**src/rtl/uart_tx.sv**
```systemverilog
// UART transmitter: start bit, DATA_BITS payload LSB first, optional even parity, one stop bit.
// Define UART_TX_PARITY_EN to insert the even-parity bit between the payload and the stop bit.
module uart_tx #(
   parameter int unsigned OVERSAMPLE = 16,
   parameter int unsigned DATA_BITS  = 8
) (
   input  logic                 clk,
   input  logic                 rst,
   input  logic                 baudTick,
   input  logic                 txValid,
   input  logic [DATA_BITS-1:0] txData,
   output logic                 txReady,
   output logic                 serialOut,
   output logic                 busy,
   output logic                 txDone
);

`ifdef UART_TX_PARITY_EN
   typedef enum logic [2:0] {StIdle, StStart, StData, StParity, StStop} state_e;
`else
   typedef enum logic [2:0] {StIdle, StStart, StData, StStop} state_e;
`endif

   localparam logic [3:0] TickLast = 4'(OVERSAMPLE - 1);
   localparam logic [2:0] BitLast  = 3'(DATA_BITS - 1);

   state_e               state_q;
   logic [3:0]           tick_q;
   logic [3:0]           tick_d;
   logic [2:0]           bit_q;
   logic [DATA_BITS-1:0] shift_q;
   logic                 line_q;
   logic                 ready_q;
   logic                 busy_q;
   logic                 done_q;
   logic                 bit_end;
`ifdef UART_TX_PARITY_EN
   logic                 parity_q;
`endif

   // The counter only runs while a frame is in flight; IDLE keeps it at zero.
   always_comb begin
      bit_end = 1'b0;
      tick_d  = tick_q;
      if (state_q != StIdle && baudTick) begin
         if (tick_q == TickLast) begin
            bit_end = 1'b1;
            tick_d  = 4'd0;
         end else begin
            tick_d  = tick_q + 4'd1;
         end
      end
   end

   always_ff @(posedge clk) begin
      if (!rst) begin
         state_q  <= StIdle;
         tick_q   <= 4'd0;
         bit_q    <= 3'd0;
         shift_q  <= '0;
         line_q   <= 1'b1;
         ready_q  <= 1'b1;
         busy_q   <= 1'b0;
         done_q   <= 1'b0;
`ifdef UART_TX_PARITY_EN
         parity_q <= 1'b0;
`endif
      end else begin
         done_q <= 1'b0;
         tick_q <= tick_d;
         unique case (state_q)
            StIdle: begin
               // A tick coinciding with the accept is deliberately not counted.
               if (txValid) begin
                  state_q  <= StStart;
                  shift_q  <= txData;
                  line_q   <= 1'b0;
                  ready_q  <= 1'b0;
                  busy_q   <= 1'b1;
                  tick_q   <= 4'd0;
                  bit_q    <= 3'd0;
`ifdef UART_TX_PARITY_EN
                  parity_q <= ^txData;
`endif
               end
            end
            StStart: begin
               if (bit_end) begin
                  state_q <= StData;
                  line_q  <= shift_q[0];
               end
            end
            StData: begin
               if (bit_end) begin
                  shift_q <= shift_q >> 1;
                  if (bit_q == BitLast) begin
                     bit_q   <= 3'd0;
`ifdef UART_TX_PARITY_EN
                     state_q <= StParity;
                     line_q  <= parity_q;
`else
                     state_q <= StStop;
                     line_q  <= 1'b1;
`endif
                  end else begin
                     bit_q  <= bit_q + 3'd1;
                     line_q <= shift_q[1];
                  end
               end
            end
`ifdef UART_TX_PARITY_EN
            StParity: begin
               if (bit_end) begin
                  state_q <= StStop;
                  line_q  <= 1'b1;
               end
            end
`endif
            StStop: begin
               if (bit_end) begin
                  state_q <= StIdle;
                  ready_q <= 1'b1;
                  busy_q  <= 1'b0;
                  done_q  <= 1'b1;
               end
            end
            default: begin
               state_q <= StIdle;
               line_q  <= 1'b1;
               ready_q <= 1'b1;
               busy_q  <= 1'b0;
               tick_q  <= 4'd0;
               bit_q   <= 3'd0;
            end
         endcase
      end
   end

   assign txReady   = ready_q;
   assign serialOut = line_q;
   assign busy      = busy_q;
   assign txDone    = done_q;

endmodule

```
**config.mk**
```make
export PLATFORM = ihp-sg13g2
export DESIGN_NAME = uart_tx
export DESIGN_NICKNAME = d
export VERILOG_FILES = /design/src/rtl/uart_tx.sv
export SDC_FILE = /design/constraint.sdc
export NUM_CORES = 1
export LEC_CHECK = 0
export BUFFER_PORTS_ARGS = -buffer_cell sg13g2_buf_2
export CAP_MARGIN = 40
export CORE_AREA = 18 18 81 84
export CTS_BUF_LIST = sg13g2_buf_4 sg13g2_buf_8
export CTS_CLUSTER_DIAMETER = 30
export DETAILED_ROUTE_END_ITERATION = 7
export DIE_AREA = 0 0 99 102
export GPL_ROUTABILITY_DRIVEN = 0
export PLACE_DENSITY_LB_ADDON = 0.05
export SYNTH_ARGS = -nofsm -noshare
export SYNTH_HDL_FRONTEND = slang
export SYNTH_SLANG_ARGS = --single-unit
```
**constraint.sdc**
```tcl
create_clock -name clk -period 1.9 [get_ports clk]
set_input_delay 0.57 -clock clk [delete_from_list [all_inputs] [get_ports clk]]
set_output_delay 0.57 -clock clk [all_outputs]
set_load 0.05 [all_outputs]
```
After elaboration in Yosys (flattened, before gate mapping):

Cells that the tools add are included.

* bits in latches: 0
* logic and storage cells: 66
* output and inout port bits: 4
* input port bits: 12
* flip-flop bits (word level): 22
* memories: 0
* RAM bits: 0
* memory bits (read-only): 0

* order comparisons: 0
* equal/unequal tests: 10
* shift operators: 0
* add/sub/neg operators: 2
* divide/modulo/power cells: 0
* reduce and logical (&&, ||, !) cells: 13
* multipliers: 0
* multiplexer cells: 30
* bitwise logic cells: 3

Operators with widths (count)
* $mux W3: 8
* $mux W8: 2
* $pmux W8 S2: 1
* $mux W4: 3
* $pmux W3 S4: 1
* $mux W1: 10
* $ne A2 B2 Y1 const B: 5
* $pmux W3 S3: 1
* $reduce_and A3 Y1: 3
* $pmux W4 S2: 1
* $eq A3 B2 Y1 const B: 2
* $pmux W1 S3: 2
* $reduce_and A5 Y1: 1
* $add A4 B1 Y4 const B: 1
* $eq A4 B4 Y1 const B: 1
* $pmux W1 S4: 1
* $reduce_and A4 Y1: 1
* $reduce_or A2 Y1: 2
* $add A3 B1 Y3 const B: 1
* $eq A3 B1 Y1 const B: 1
* $eq A3 B3 Y1 const B: 1
* $logic_not A3 Y1: 1
* $not A1 Y1: 3
* $reduce_bool A3 Y1: 1
* 4 further kinds: 4

Logic depth before layout (Yosys ltp):

Gate-level depths: netlist of run 1.

* depth after elaboration: 5
* depth in mapped cells: 6
* gate-level depth less buffers: 4

Worst setup path before layout of run 1:

OpenSTA, ideal clock, no wires.

* path type: input to register
* start: in baudTick
* end: reg shift_q[0]
* stages on the path: 5
* data required time: 1.773 ns
* arrival: 1.078 ns
* path buffers: 1
* setup slack: 0.695 ns
* setup time: 0.127 ns
* path through: nand2_1 or3_1 and2_1 buf_4 o21ai_1

* longest elaborated chain between the ends: 4

Ends and longest elaborated chain
* from (decl): line 9 `input logic baudTick,`
* $logic_and A1 B1 Y1: line 45 `if (state_q != StIdle && baudTick) begin`
* $mux W1: line 45
* $ne A2 B2 Y1 (no source line)
* $reduce_and A3 Y1 (no source line)
* to (signal assigned): line 76 `shift_q <= txData;`
* to (signal assigned): line 95 `shift_q <= shift_q >> 1;`
* to (decl): line 31 `logic [DATA_BITS-1:0] shift_q;`

Every way passes these cells.
A chain may end at the register's enable or synchronous reset.

Worst setup path in the final report of run 1:

* start: in baudTick
* end: reg shift_q[4]

The elaborated chain is that of the path after synthesis.

==> summary.md, run 1 <==
| Metric | Value |
|---|---|
| Status | finished clean |
| Clock Tree Buf Depth | 2 |
| Initial Utilization | 51.7% |
| Post-synthesis register bit count | 21 |
| Ys flop type | dfrbpq_1 |
| Placed Area | 2340 sq um |
| Layout Skew | 0.00343 ns |
| Hold Vio Cnt, Final | 0 |
| Sequential area share after synthesis | 49.6% |
| # nets final | 181 |
| Routed Antenna Nets | 0 |
| Crit. End Element | flip-flop |
| Post-CTS sizing | 0 |
| Row count | 17 |
| Initial antenna violation count | 0 |
| Ant diodes | 0 |
| Cts hold-fix bufs | 0 |
| Routed vias/inst | 5.53 |
| Worst Path Class, Setup | in2reg |
| Final setup violation count | 0 |
| R2R Setup Slk | 0.65 ns |
| CTS Root Buffer Type | buf_4 |
| Total power | 0.901 mW |
| Worst Setup SP | baudTick |
| Tmin final | 1.26 ns |
| Slowest CP cell | or3_1 |
| TNS Setup | 0 ns |
| Critical Path Stages | 5 |
| Wire per inst | 19.6 microns |
| CP bufs+invs | 1 |
| Max-fanout violation count | 0 |
| CTS tree | done |
| Pin count of the biggest net entering global routing | 9 |
| Clock latency on the worst-skew pair | 0.19 ns |
| Clock Pin Slew Worst Setup and Hold Paths | 0.05 ns |
| Ports | 16 |
| Worst path arrival time | 1.32 ns |
| Hold Crit Class | reg2reg |
| WL Metal3 | 1360 microns |
| Multi-input logic area | 940 sq um |
| Clk sinks | 21 |
| FMAX | 794 MHz |
| Syn Area/Cell | 16.5 sq um |
| Die Height | 102 microns |
| Cells after Synth | 126 |
| Iter 0 DRT Violations | 57 |
| Ys Warns | 1 |
| Total GRT Usage | 5.36% |
| Synth top area share | 49.6% |
| DIE AREA | 10,100 sq um |
| TritonCTS Buffers | 5 |
| Cell area after layout | 2430 sq um |
| CTS H-tree lvls | 2 |
| PD cells | 370 nW/um^2 |
| Vias in the first global route | 989 |
| Syn-to-layout area delta | 17.3% |
| Crit-path max cell delay | 0.24 ns |
| RSZ-0062 raised after global routing | false |
| Number of port buffers | 15 |
| Measured slew at the worst slew-check pin | 0.231 ns |
| Worst R2R End | shift_q[4]$_SDFFE_PN0P_ |
| WL final | 3340 microns |
| Top-count cell post-synth | dfrbpq_1 |
| Synth area leader | dfrbpq_1 |
| Vias post-DR | 940 |
| Share of layout cells above drive strength 1 | 12.9% |
| Worst-case reg-to-reg path depth | 6 |
| Largest cells by area after synthesis | dfrbpq_1 50%, mux2_1 6.1%, nand4_1 5.8% |
| Metal4 Routed Length | 78 microns |
| Core area | 4010 sq um |
| Critical Path RT | 1.96 ns |
| Finished Core Util | 60.7% |
| Number of iterations in the first detailed-routing pass | 4 |
| Die width | 99 microns |
| CP startpoint kind | input pin |
| Pins Over Slew Limit | 0 |
| Final HPWL DP | 2500 microns |
| End of the critical path | shift_q[4]$_SDFFE_PN0P_ |
| Register area | 1030 sq um |
| First-pass GRT wire length | 5830 microns |
| Fin crit share | 66.3% |
| Residual overflow from global routing | 0 |
| Worst-case vdd ir drop | 2.48 mV |
| Post-CTS setup buffer count | 0 |
| Synth unique cells | 26 |
| Filler cell count | 229 |
| Synth cell count leaders | 21 x dfrbpq_1, 14 x nand2_1, 12 x o21ai_1 |
| Slew HR | 90.8% |
| Max-cap violations | 0 |
| Cell Chain, Critical Path | buf_2, nand2_1, or3_1, and2_1, o21ai_1 |
| DRC | 0 |
| Synthesized cell area | 2070 sq um |
| Reg-to-reg startpoint | state_q[0]$_SDFFE_PN0P_ |
| Static leakage | 105 nW |
| Wl on Metal2 | 1900 microns |
| CP delay by family, top | simple AND/OR/NAND/NOR gates |
| Tap cells | 0 |
| Worst-path maximum fanout | 7 |
cell usage in the layout (no fill, tap or decap), drive strengths merged, types with 5 or more instances in the layout:
| master | Yosys | final |
|---|---|---|
| a21oi | 6 | 6 |
| buf | 7 | 28 |
| dfrbpq | 21 | 21 |
| inv | 5 | 8 |
| mux2 | 7 | 7 |
| nand2 | 14 | 14 |
| nand3 | 7 | 7 |
| nand4 | 11 | 11 |
| nor2 | 8 | 8 |
| nor3 | 5 | 5 |
| o21ai | 12 | 12 |
| tiehi | 1 | 21 |
through the flow:
step / hold WS [ns] / instances / setup slack [ns]
6_report: 0.297 / 170 / 0.640
5_1_grt: 0.312 / 170 / 0.507
4_1_cts: 0.300 / 170 / 0.641
3_5_place_dp: 0.288 / 162 / 0.446
3_3_place_gp: 0.279 / 162 / 0.480
2_1_floorplan: 0.268 / 146 / 0.695
kinds of logic (layout without fill, tap and decap cells):
kind of cell | after synthesis | count (layout) | synth area share, %
AO/OA/AOI/OAI | 20 | 20 | 9.01
XOR/XNOR | 6 | 6 | 4.20
buffers and inverters | 12 | 36 | 4.72
flip-flops | 21 | 21 | 49.6
multiplexers | 7 | 7 | 6.12
other | 1 | 21 | 0.350
AND/OR/NAND/NOR | 59 | 59 | 26.0
worst min-delay path by stage:
stage,from,end,slack (ns),depth (start not counted)
2_1_floorplan,shift_q[0]$_SDFFE_PN0P_,shift_q[0]$_SDFFE_PN0P_,0.27,2
4_1_cts,shift_q[0]$_SDFFE_PN0P_,shift_q[0]$_SDFFE_PN0P_,0.30,2
5_1_grt,shift_q[0]$_SDFFE_PN0P_,shift_q[0]$_SDFFE_PN0P_,0.31,2
3_3_place_gp,shift_q[0]$_SDFFE_PN0P_,shift_q[0]$_SDFFE_PN0P_,0.28,2
3_5_place_dp,shift_q[0]$_SDFFE_PN0P_,shift_q[0]$_SDFFE_PN0P_,0.29,2
6_report,shift_q[0]$_SDFFE_PN0P_,shift_q[0]$_SDFFE_PN0P_,0.30,2
state kept, by name, summed over array words and instances (netlist names):
signal and cells:
txReady 1, shift_q 8, tick_q 4, state_q 2
busy 1, serialOut 1, txDone 1, bit_q 3
routing by layer:
metal	GRT usage, %	share of wire, %
Metal2	14.5	57
Metal3	7.62	41
Metal4	0	2.3
Metal5	0	0
layout make-up:
class	count	area share (%)
multi-input cells	92	38.6
tie cells	21	6.26
inverters	5	1.12
repair buffers	23	8.05
clock inverters	3	0.671
flip-flops and latches	21	42.3
clock buffers	5	2.98
where the power goes:
group          total [mW]  switching, mW  internal, mW
logic              0.0711         0.0437        0.0274
registers           0.623        0.00731         0.616
clock network       0.207          0.105         0.102
tightest hold or removal path, stage by stage (launching register included):
cell,delay [ns]
dfrbpq_1,0.19
nand4_1,0.04
o21ai_1,0.04
Note: power is estimated with default switching activity, not from simulation.
==> inputs of run 2 (changes only) <==
Clock period 1.9 ns to 1.18 ns, I/O delays scaled along.
==> run 2 against run 1 <==
Against the previous run: design area rose by 1.0%; clock power grew 60%; sequential share of layout area decreased by 0.44 points; global-route usage is 0.094 points lower; setup slack got worse by 0.52 ns; sequential power is 61% higher; die area is the same; final cell count is 1.8% higher; register-to-register slack lost 0.53 ns; via count grew 3.5%; combinational power increased by 60%; critical endpoint is now bit_q[2]$_SDFFE_PN0P_.
==> summary.md, run 2 (synthesized netlist as in run 1, its figures left out) <==
| Metric | Value |
|---|---|
| Switching portion of total power | 17.1% (-0.23 points) |
| Crit. End Element | flip-flop |
| WL final | 3300 microns (-0.99%) |
| Total power | 1.45 mW (+61%) |
| Placed insts | 165 (+1.9%) |
| Pre-CTS WS | 0.0586 ns (-0.387 ns) |
| Worst-case vdd ir drop | 7.03 mV (+180%) |
| Worst setup margin | 0.116 ns (-0.524 ns) |
| Post-CTS setup buffer count | 0 (unchanged) |
| Number of iterations in the first detailed-routing pass | 4 (unchanged) |
| DRC | 0 (unchanged) |
| CTS tree | done |
| Sw Pwr | 0.248 mW (+59%) |
| Worst-case reg-to-reg path depth | 5 (-1) |
| CTS H-tree lvls | 2 (unchanged) |
| Most flop-heavy register | shift_q |
| Pin count of the biggest net entering global routing | 9 (unchanged) |
| First-pass GRT wire length | 5720 microns (-1.9%) |
| Static leakage | 103 nW (-2.2%) |
| Final HPWL DP | 2540 microns (+1.7%) |
| Pins Over Slew Limit | 0 (unchanged) |
| CP startpoint kind | flip-flop |
| Hold Vio Cnt, Final | 0 (unchanged) |
| Layout Skew | 0.00683 ns (+0.00339 ns) |
| Max-cap violations | 0 (unchanged) |
| Measured slew at the worst slew-check pin | 0.196 ns (-0.0349 ns) |
| Core area | 4010 sq um (unchanged) |
| Filler cell count | 235 (+2.6%) |
| Clock Tree Buf Depth | 2 (unchanged) |
| Hold_ws | 0.296 ns (-0.00131 ns) |
| Vias in the first global route | 971 (-1.8%) |
| Fin crit share | 90.2% |
| Clock Pin Slew Worst Setup and Hold Paths | 0.05 ns (about the same) |
| Die Height | 102 microns (unchanged) |
| Initial Utilization | 51.7% (unchanged) |
| Iter 0 DRT Violations | 112 (+96%) |
| Worst Path Class, Setup | reg2reg |
| Largest register FFs | 8 (unchanged) |
| RSZ-0062 raised after global routing | false |
| Initial antenna violation count | 0 (unchanged) |
| Ports | 16 (unchanged) |
| R2R Setup Slk | 0.12 ns (-0.53 ns) |
| Tap cells | 0 (unchanged) |
| Hold-critical path depth | 2 (unchanged) |
| Critical Path RT | 1.24 ns (-0.72 ns) |
| TritonCTS Buffers | 5 (unchanged) |
| Worst path arrival time | 1.13 ns (-0.19 ns) |
| Row count | 17 (unchanged) |
| Vias post-DR | 973 (+3.5%) |
| Slew HR | 92.2% (+1.4 points) |
| Ant diodes | 0 (unchanged) |
| Number of port buffers | 15 (unchanged) |
| Routed Antenna Nets | 0 (unchanged) |
| Logic pwr share | 7.9% (about the same) |
| Total GRT Usage | 5.27% (-0.094 points) |
| FMAX | 940 MHz |
| Metal4 Routed Length | 52 microns (-33%) |
| Seq pwr share | 69.3% (+0.2 points) |
| Hold Crit Class | reg2reg |
| PD cells | 589 nW/um^2 (+59%) |
| Syn-to-layout area delta | 18.5% |
| Share of layout cells above drive strength 1 | 13.9% (+0.93 points) |
| CTS Root Buffer Type | buf_4 |
| Die width | 99 microns (unchanged) |
| Largest registers | shift_q x8, tick_q x4, bit_q x3 |
| Register area | 1030 sq um (unchanged) |
| Multi-input logic area | 940 sq um (unchanged) |
| Worst-path maximum fanout | 6 (-1) |
| DIE AREA | 10,100 sq um (unchanged) |
| Worst hold endpoint | shift_q[6]$_SDFFE_PN0P_ |
| Clk sinks | 21 (unchanged) |
| Tmin final | 1.06 ns |
| Routed vias/inst | 5.62 (+1.7%) |
| Most frequent cells in the layout | 21 x dfrbpq_1, 21 x tiehi, 18 x buf_2 |
| Status | finished clean |
| Power share of the clock group | 22.8% (-0.2 points) |
| Max-fanout violation count | 0 (unchanged) |
| Post-CTS sizing | 0 (unchanged) |
| Final std cells w/o fill | 173 (+1.8%) |
| Worst R2R End | bit_q[2]$_SDFFE_PN0P_ |
| Residual overflow from global routing | 0 (unchanged) |
| Cts hold-fix bufs | 0 (unchanged) |
| TNS Setup | 0 ns (unchanged) |
| Min-Delay Startpoint | shift_q[6]$_SDFFE_PN0P_ |
| Wire per inst | 19.1 microns (-2.7%) |
| WL Metal3 | 1440 microns (+5.6%) |
| # nets final | 184 (+1.7%) |
| Final setup violation count | 0 (unchanged) |
| Reg-to-reg startpoint | state_q[1]$_SDFFE_PN0P_ |
| Wl on Metal2 | 1810 microns (-4.4%) |
| Int Power | 1.20 mW (+61%) |
| Clock latency on the worst-skew pair | 0.19 ns (about the same) |
[run 2: worst max-delay path, cell delays in order (launching register included)]
cell      delay, ns
dfrbpq_1       0.24
nand2b_1       0.18
or3_1          0.21
buf_1          0.12
a21o_1         0.13
a21oi_1        0.06
[run 2: layer usage]
metal	track usage (%)	part of all wire [%]	up-vias
Metal2	13.8	55	433
Metal4	0	1.6	0
Metal3	7.84	43	10
Metal1	-	-	530
Metal5	0	0	-
[run 2: worst max path at each step]
stage | from | endpoint | slack (ns) | cells past startpoint
final | state_q[1]$_SDFFE_PN0P_ | bit_q[2]$_SDFFE_PN0P_ | 0.12 | 5
after global routing | state_q[1]$_SDFFE_PN0P_ | bit_q[2]$_SDFFE_PN0P_ | 0.02 | 5
after CTS | state_q[1]$_SDFFE_PN0P_ | shift_q[3]$_SDFFE_PN0P_ | 0.12 | 4
after detailed placement | baudTick | bit_q[2]$_SDFFE_PN0P_ | 0.06 | 6
after global placement | baudTick | bit_q[2]$_SDFFE_PN0P_ | 0.09 | 6
after floorplan | baudTick | shift_q[0]$_SDFFE_PN0P_ | 0.19 | 5
[run 2: cell type report]
type / instances / area share, %
multi-input cells: 92 / 38.2
tie cells: 21 / 6.20
flip-flops and latches: 21 / 41.8
inverters: 5 / 1.11
clock inverters: 3 / 0.664
clock buffers: 5 / 2.95
repair buffers: 26 / 9.00
[run 2: power groups by stage]
stage               registers [mW]  clock network (mW)  logic, mW
detailed placement            1.02                   0      0.113
floorplan                     1.03                   0     0.0700
finish                        1.00               0.331      0.114
global placement              1.02                   0      0.111
CTS                           1.00               0.345      0.113
global route                  1.01               0.374      0.127
[run 2: metrics by stage]
stage               util, %  area (sq um)
global route           61.3          2460
global placement       59.1          2370
CTS                    61.3          2460
floorplan                 -          2220
detailed placement     59.1          2370
finish                 61.3          2460
==> inputs of run 3 (changes only) <==
==> constraint.sdc (replaced) <==
create_clock -name clk -period 1.18 [get_ports clk]
set_input_delay 0.295 -clock clk [delete_from_list [all_inputs] [get_ports clk]]
set_output_delay 0.295 -clock clk [all_outputs]
set_load 0.05 [all_outputs]
==> run 3 against run 2 <==
Against the previous run: clock power about the same; final cell count unchanged; largest power group unchanged; largest cell class unchanged; wire length increased by 1.2%; register-to-register slack about the same; sequential power about the same; die area unchanged; global-route usage decreased by 0.10 points; critical path depth unchanged.
==> summary.md, run 3 (synthesized netlist as in run 1, its figures left out) <==
| Metric | Value |
|---|---|
| Status | finished clean |
| Tmin final | 1.06 ns (-0.00800 ns) |
| Row count | 17 (unchanged) |
| Vias in the first global route | 972 (+0.10%) |
| Cts hold-fix bufs | 0 (unchanged) |
| FMAX | 947 MHz (+0.76%) |
| TNS Setup | 0 ns (unchanged) |
| Number of iterations in the first detailed-routing pass | 4 (unchanged) |
| CTS Root Buffer Type | buf_4 |
| Crit-path max cell delay | 0.24 ns (about the same) |
| Post-CTS setup buffer count | 0 (unchanged) |
| Final setup violation count | 0 (unchanged) |
| Hold Crit Class | in2reg |
| Metal4 Routed Length | 63 microns (+21%) |
| Pins Over Slew Limit | 0 (unchanged) |
| WL Metal3 | 1440 microns (+0.49%) |
| Slowest CP cell | dfrbpq_1 |
| RSZ-0062 raised after global routing | false |
| Worst Path Class, Setup | reg2reg |
| Routed Antenna Nets | 0 (unchanged) |
| Worst-path maximum fanout | 6 (unchanged) |
| Hold_ws | 0.283 ns (-0.0133 ns) |
| CP bufs+invs | 1 (unchanged) |
| Pin count of the biggest net entering global routing | 9 (unchanged) |
| Die width | 99 microns (unchanged) |
| Largest registers | shift_q x8, tick_q x4, bit_q x3 |
| Most frequent cells in the layout | 21 x dfrbpq_1, 21 x tiehi, 18 x buf_2 |
| TritonCTS Buffers | 5 (unchanged) |
| Max-fanout violation count | 0 (unchanged) |
| Initial Utilization | 51.7% (unchanged) |
| Filler cell count | 229 (-2.6%) |
| Critical Path RT | 1.24 ns (about the same) |
| R2R Setup Slk | 0.12 ns (about the same) |
| Ports | 16 (unchanged) |
| Clock latency on the worst-skew pair | 0.19 ns (about the same) |
| Vias post-DR | 958 (-1.5%) |
| CTS tree | done |
| Worst R2R End | bit_q[2]$_SDFFE_PN0P_ |
| Reg-to-reg startpoint | state_q[1]$_SDFFE_PN0P_ |
| Wl on Metal2 | 1840 microns (+1.3%) |
| First-pass GRT wire length | 5710 microns (-0.26%) |
| PD cells | 588 nW/um^2 (-0.12%) |
| Slew HR | 92.0% (-0.23 points) |
| Tap cells | 0 (unchanged) |
| Ant diodes | 0 (unchanged) |
| Total GRT Usage | 5.16% (-0.10 points) |
| Max-cap violations | 0 (unchanged) |
| DIE AREA | 10,100 sq um (unchanged) |
| Wire per inst | 19.3 microns (+1.2%) |
| Post-CTS sizing | 0 (unchanged) |
| Initial antenna violation count | 0 (unchanged) |
| Syn-to-layout area delta | 18.5% (unchanged) |
| Worst hold endpoint | shift_q[7]$_SDFFE_PN0P_ |
| Fin crit share | 89.5% (-0.68 points) |
| CP delay by family, top | simple AND/OR/NAND/NOR gates |
| Worst setup margin | 0.124 ns (+0.00800 ns) |
| Crit. End Element | flip-flop |
| CP startpoint kind | flip-flop |
| Final HPWL DP | 2590 microns (+1.9%) |
| Worst-case reg-to-reg path depth | 5 (unchanged) |
| Clk sinks | 21 (unchanged) |
| Core area | 4010 sq um (unchanged) |
| Measured slew at the worst slew-check pin | 0.202 ns (+0.00584 ns) |
| Iter 0 DRT Violations | 54 (-52%) |
| Hold Vio Cnt, Final | 0 (unchanged) |
| Min-Delay Startpoint | txData[7] |
| DRC | 0 (unchanged) |
| Static leakage | 104 nW (+0.77%) |
| Routed vias/inst | 5.54 (-1.5%) |
| Die Height | 102 microns (unchanged) |
| WL final | 3340 microns (+1.2%) |
| Worst-case vdd ir drop | 3.32 mV (-53%) |
| Cell Chain, Critical Path | nand2b_1, or3_1, buf_1, a21o_1, a21oi_1 |
| CTS H-tree lvls | 2 (unchanged) |
| Worst path arrival time | 1.12 ns (about the same) |
| Residual overflow from global routing | 0 (unchanged) |
| Share of layout cells above drive strength 1 | 13.9% (unchanged) |
| Clock Tree Buf Depth | 2 (unchanged) |
| Most flop-heavy register | shift_q |
| Number of port buffers | 15 (unchanged) |
| Hold-critical path depth | 3 (+1) |
| Clock Pin Slew Worst Setup and Hold Paths | 0.04 ns (about the same) |
| Layout Skew | 0.00201 ns (-0.00482 ns) |
| # nets final | 184 (unchanged) |
| Pre-CTS WS | 0.144 ns (+0.0858 ns) |
| Largest register FFs | 8 (unchanged) |
==> run 3: cell counts in the layout (fill, tap and decap cells not counted) <==
No cell type changed its count.
==> run 3: per-layer routing <==
| layer | up-vias | share of wire, % | track usage (%) |
|---|---|---|---|
| Metal1 | 531 | - | - |
| Metal2 | 415 | 55 | 13.2 |
| Metal3 | 12 | 43 | 7.95 |
| Metal4 | 0 | 1.9 | 0 |
| Metal5 | - | 0 | 0 |
==> run 3: area by class of cell <==
type | count | area, sq um | share of cell area [%]
tie | 21 | 152 | 6.20
clock inverter | 3 | 16.3 | 0.664
sequential | 21 | 1030 | 41.8
timing repair buffer | 26 | 221 | 9.00
multi-input combinational | 92 | 940 | 38.2
inverter | 5 | 27.2 | 1.11
clock buffer | 5 | 72.6 | 2.95
==> run 3: worst max-delay path by stage <==
stage	from	endpoint	slack (ns)	cells after the start
3_5_place_dp	baudTick	bit_q[2]$_SDFFE_PN0P_	0.14	6
5_1_grt	state_q[0]$_SDFFE_PN0P_	bit_q[2]$_SDFFE_PN0P_	0.004	5
6_report	state_q[1]$_SDFFE_PN0P_	bit_q[2]$_SDFFE_PN0P_	0.12	5
4_1_cts	state_q[0]$_SDFFE_PN0P_	bit_q[2]$_SDFFE_PN0P_	0.13	5
2_1_floorplan	baudTick	shift_q[0]$_SDFFE_PN0P_	0.25	5
3_3_place_gp	baudTick	bit_q[2]$_SDFFE_PN0P_	0.13	6
==> run 3: worst reg2reg max path: stages, from the launching register on <==
cell and delay [ns]:
dfrbpq_1 0.24, nand2b_1 0.17, or3_1 0.20, buf_1 0.11, a21o_1 0.13, a21oi_1 0.07
==> run 3: where the power goes <==
group | switching, mW | internal (mW)
sequential | 0.0122 | 0.992
clock | 0.164 | 0.164
combinational | 0.0694 | 0.0446
total | 0.246 | 1.20
==> run 3: stage by stage <==
| stage | utilization (%) | area, sq um | std cells | power, mW |
|---|---|---|---|---|
| 3_3_place_gp | 59.1 | 2370 | 165 | 1.13 |
| 4_1_cts | 61.3 | 2460 | 173 | 1.46 |
| 3_5_place_dp | 59.1 | 2370 | 165 | 1.13 |
| 5_1_grt | 61.3 | 2460 | 173 | 1.51 |
| 2_1_floorplan | - | 2220 | 146 | 1.10 |
| 6_report | 61.3 | 2460 | 173 | 1.45 |
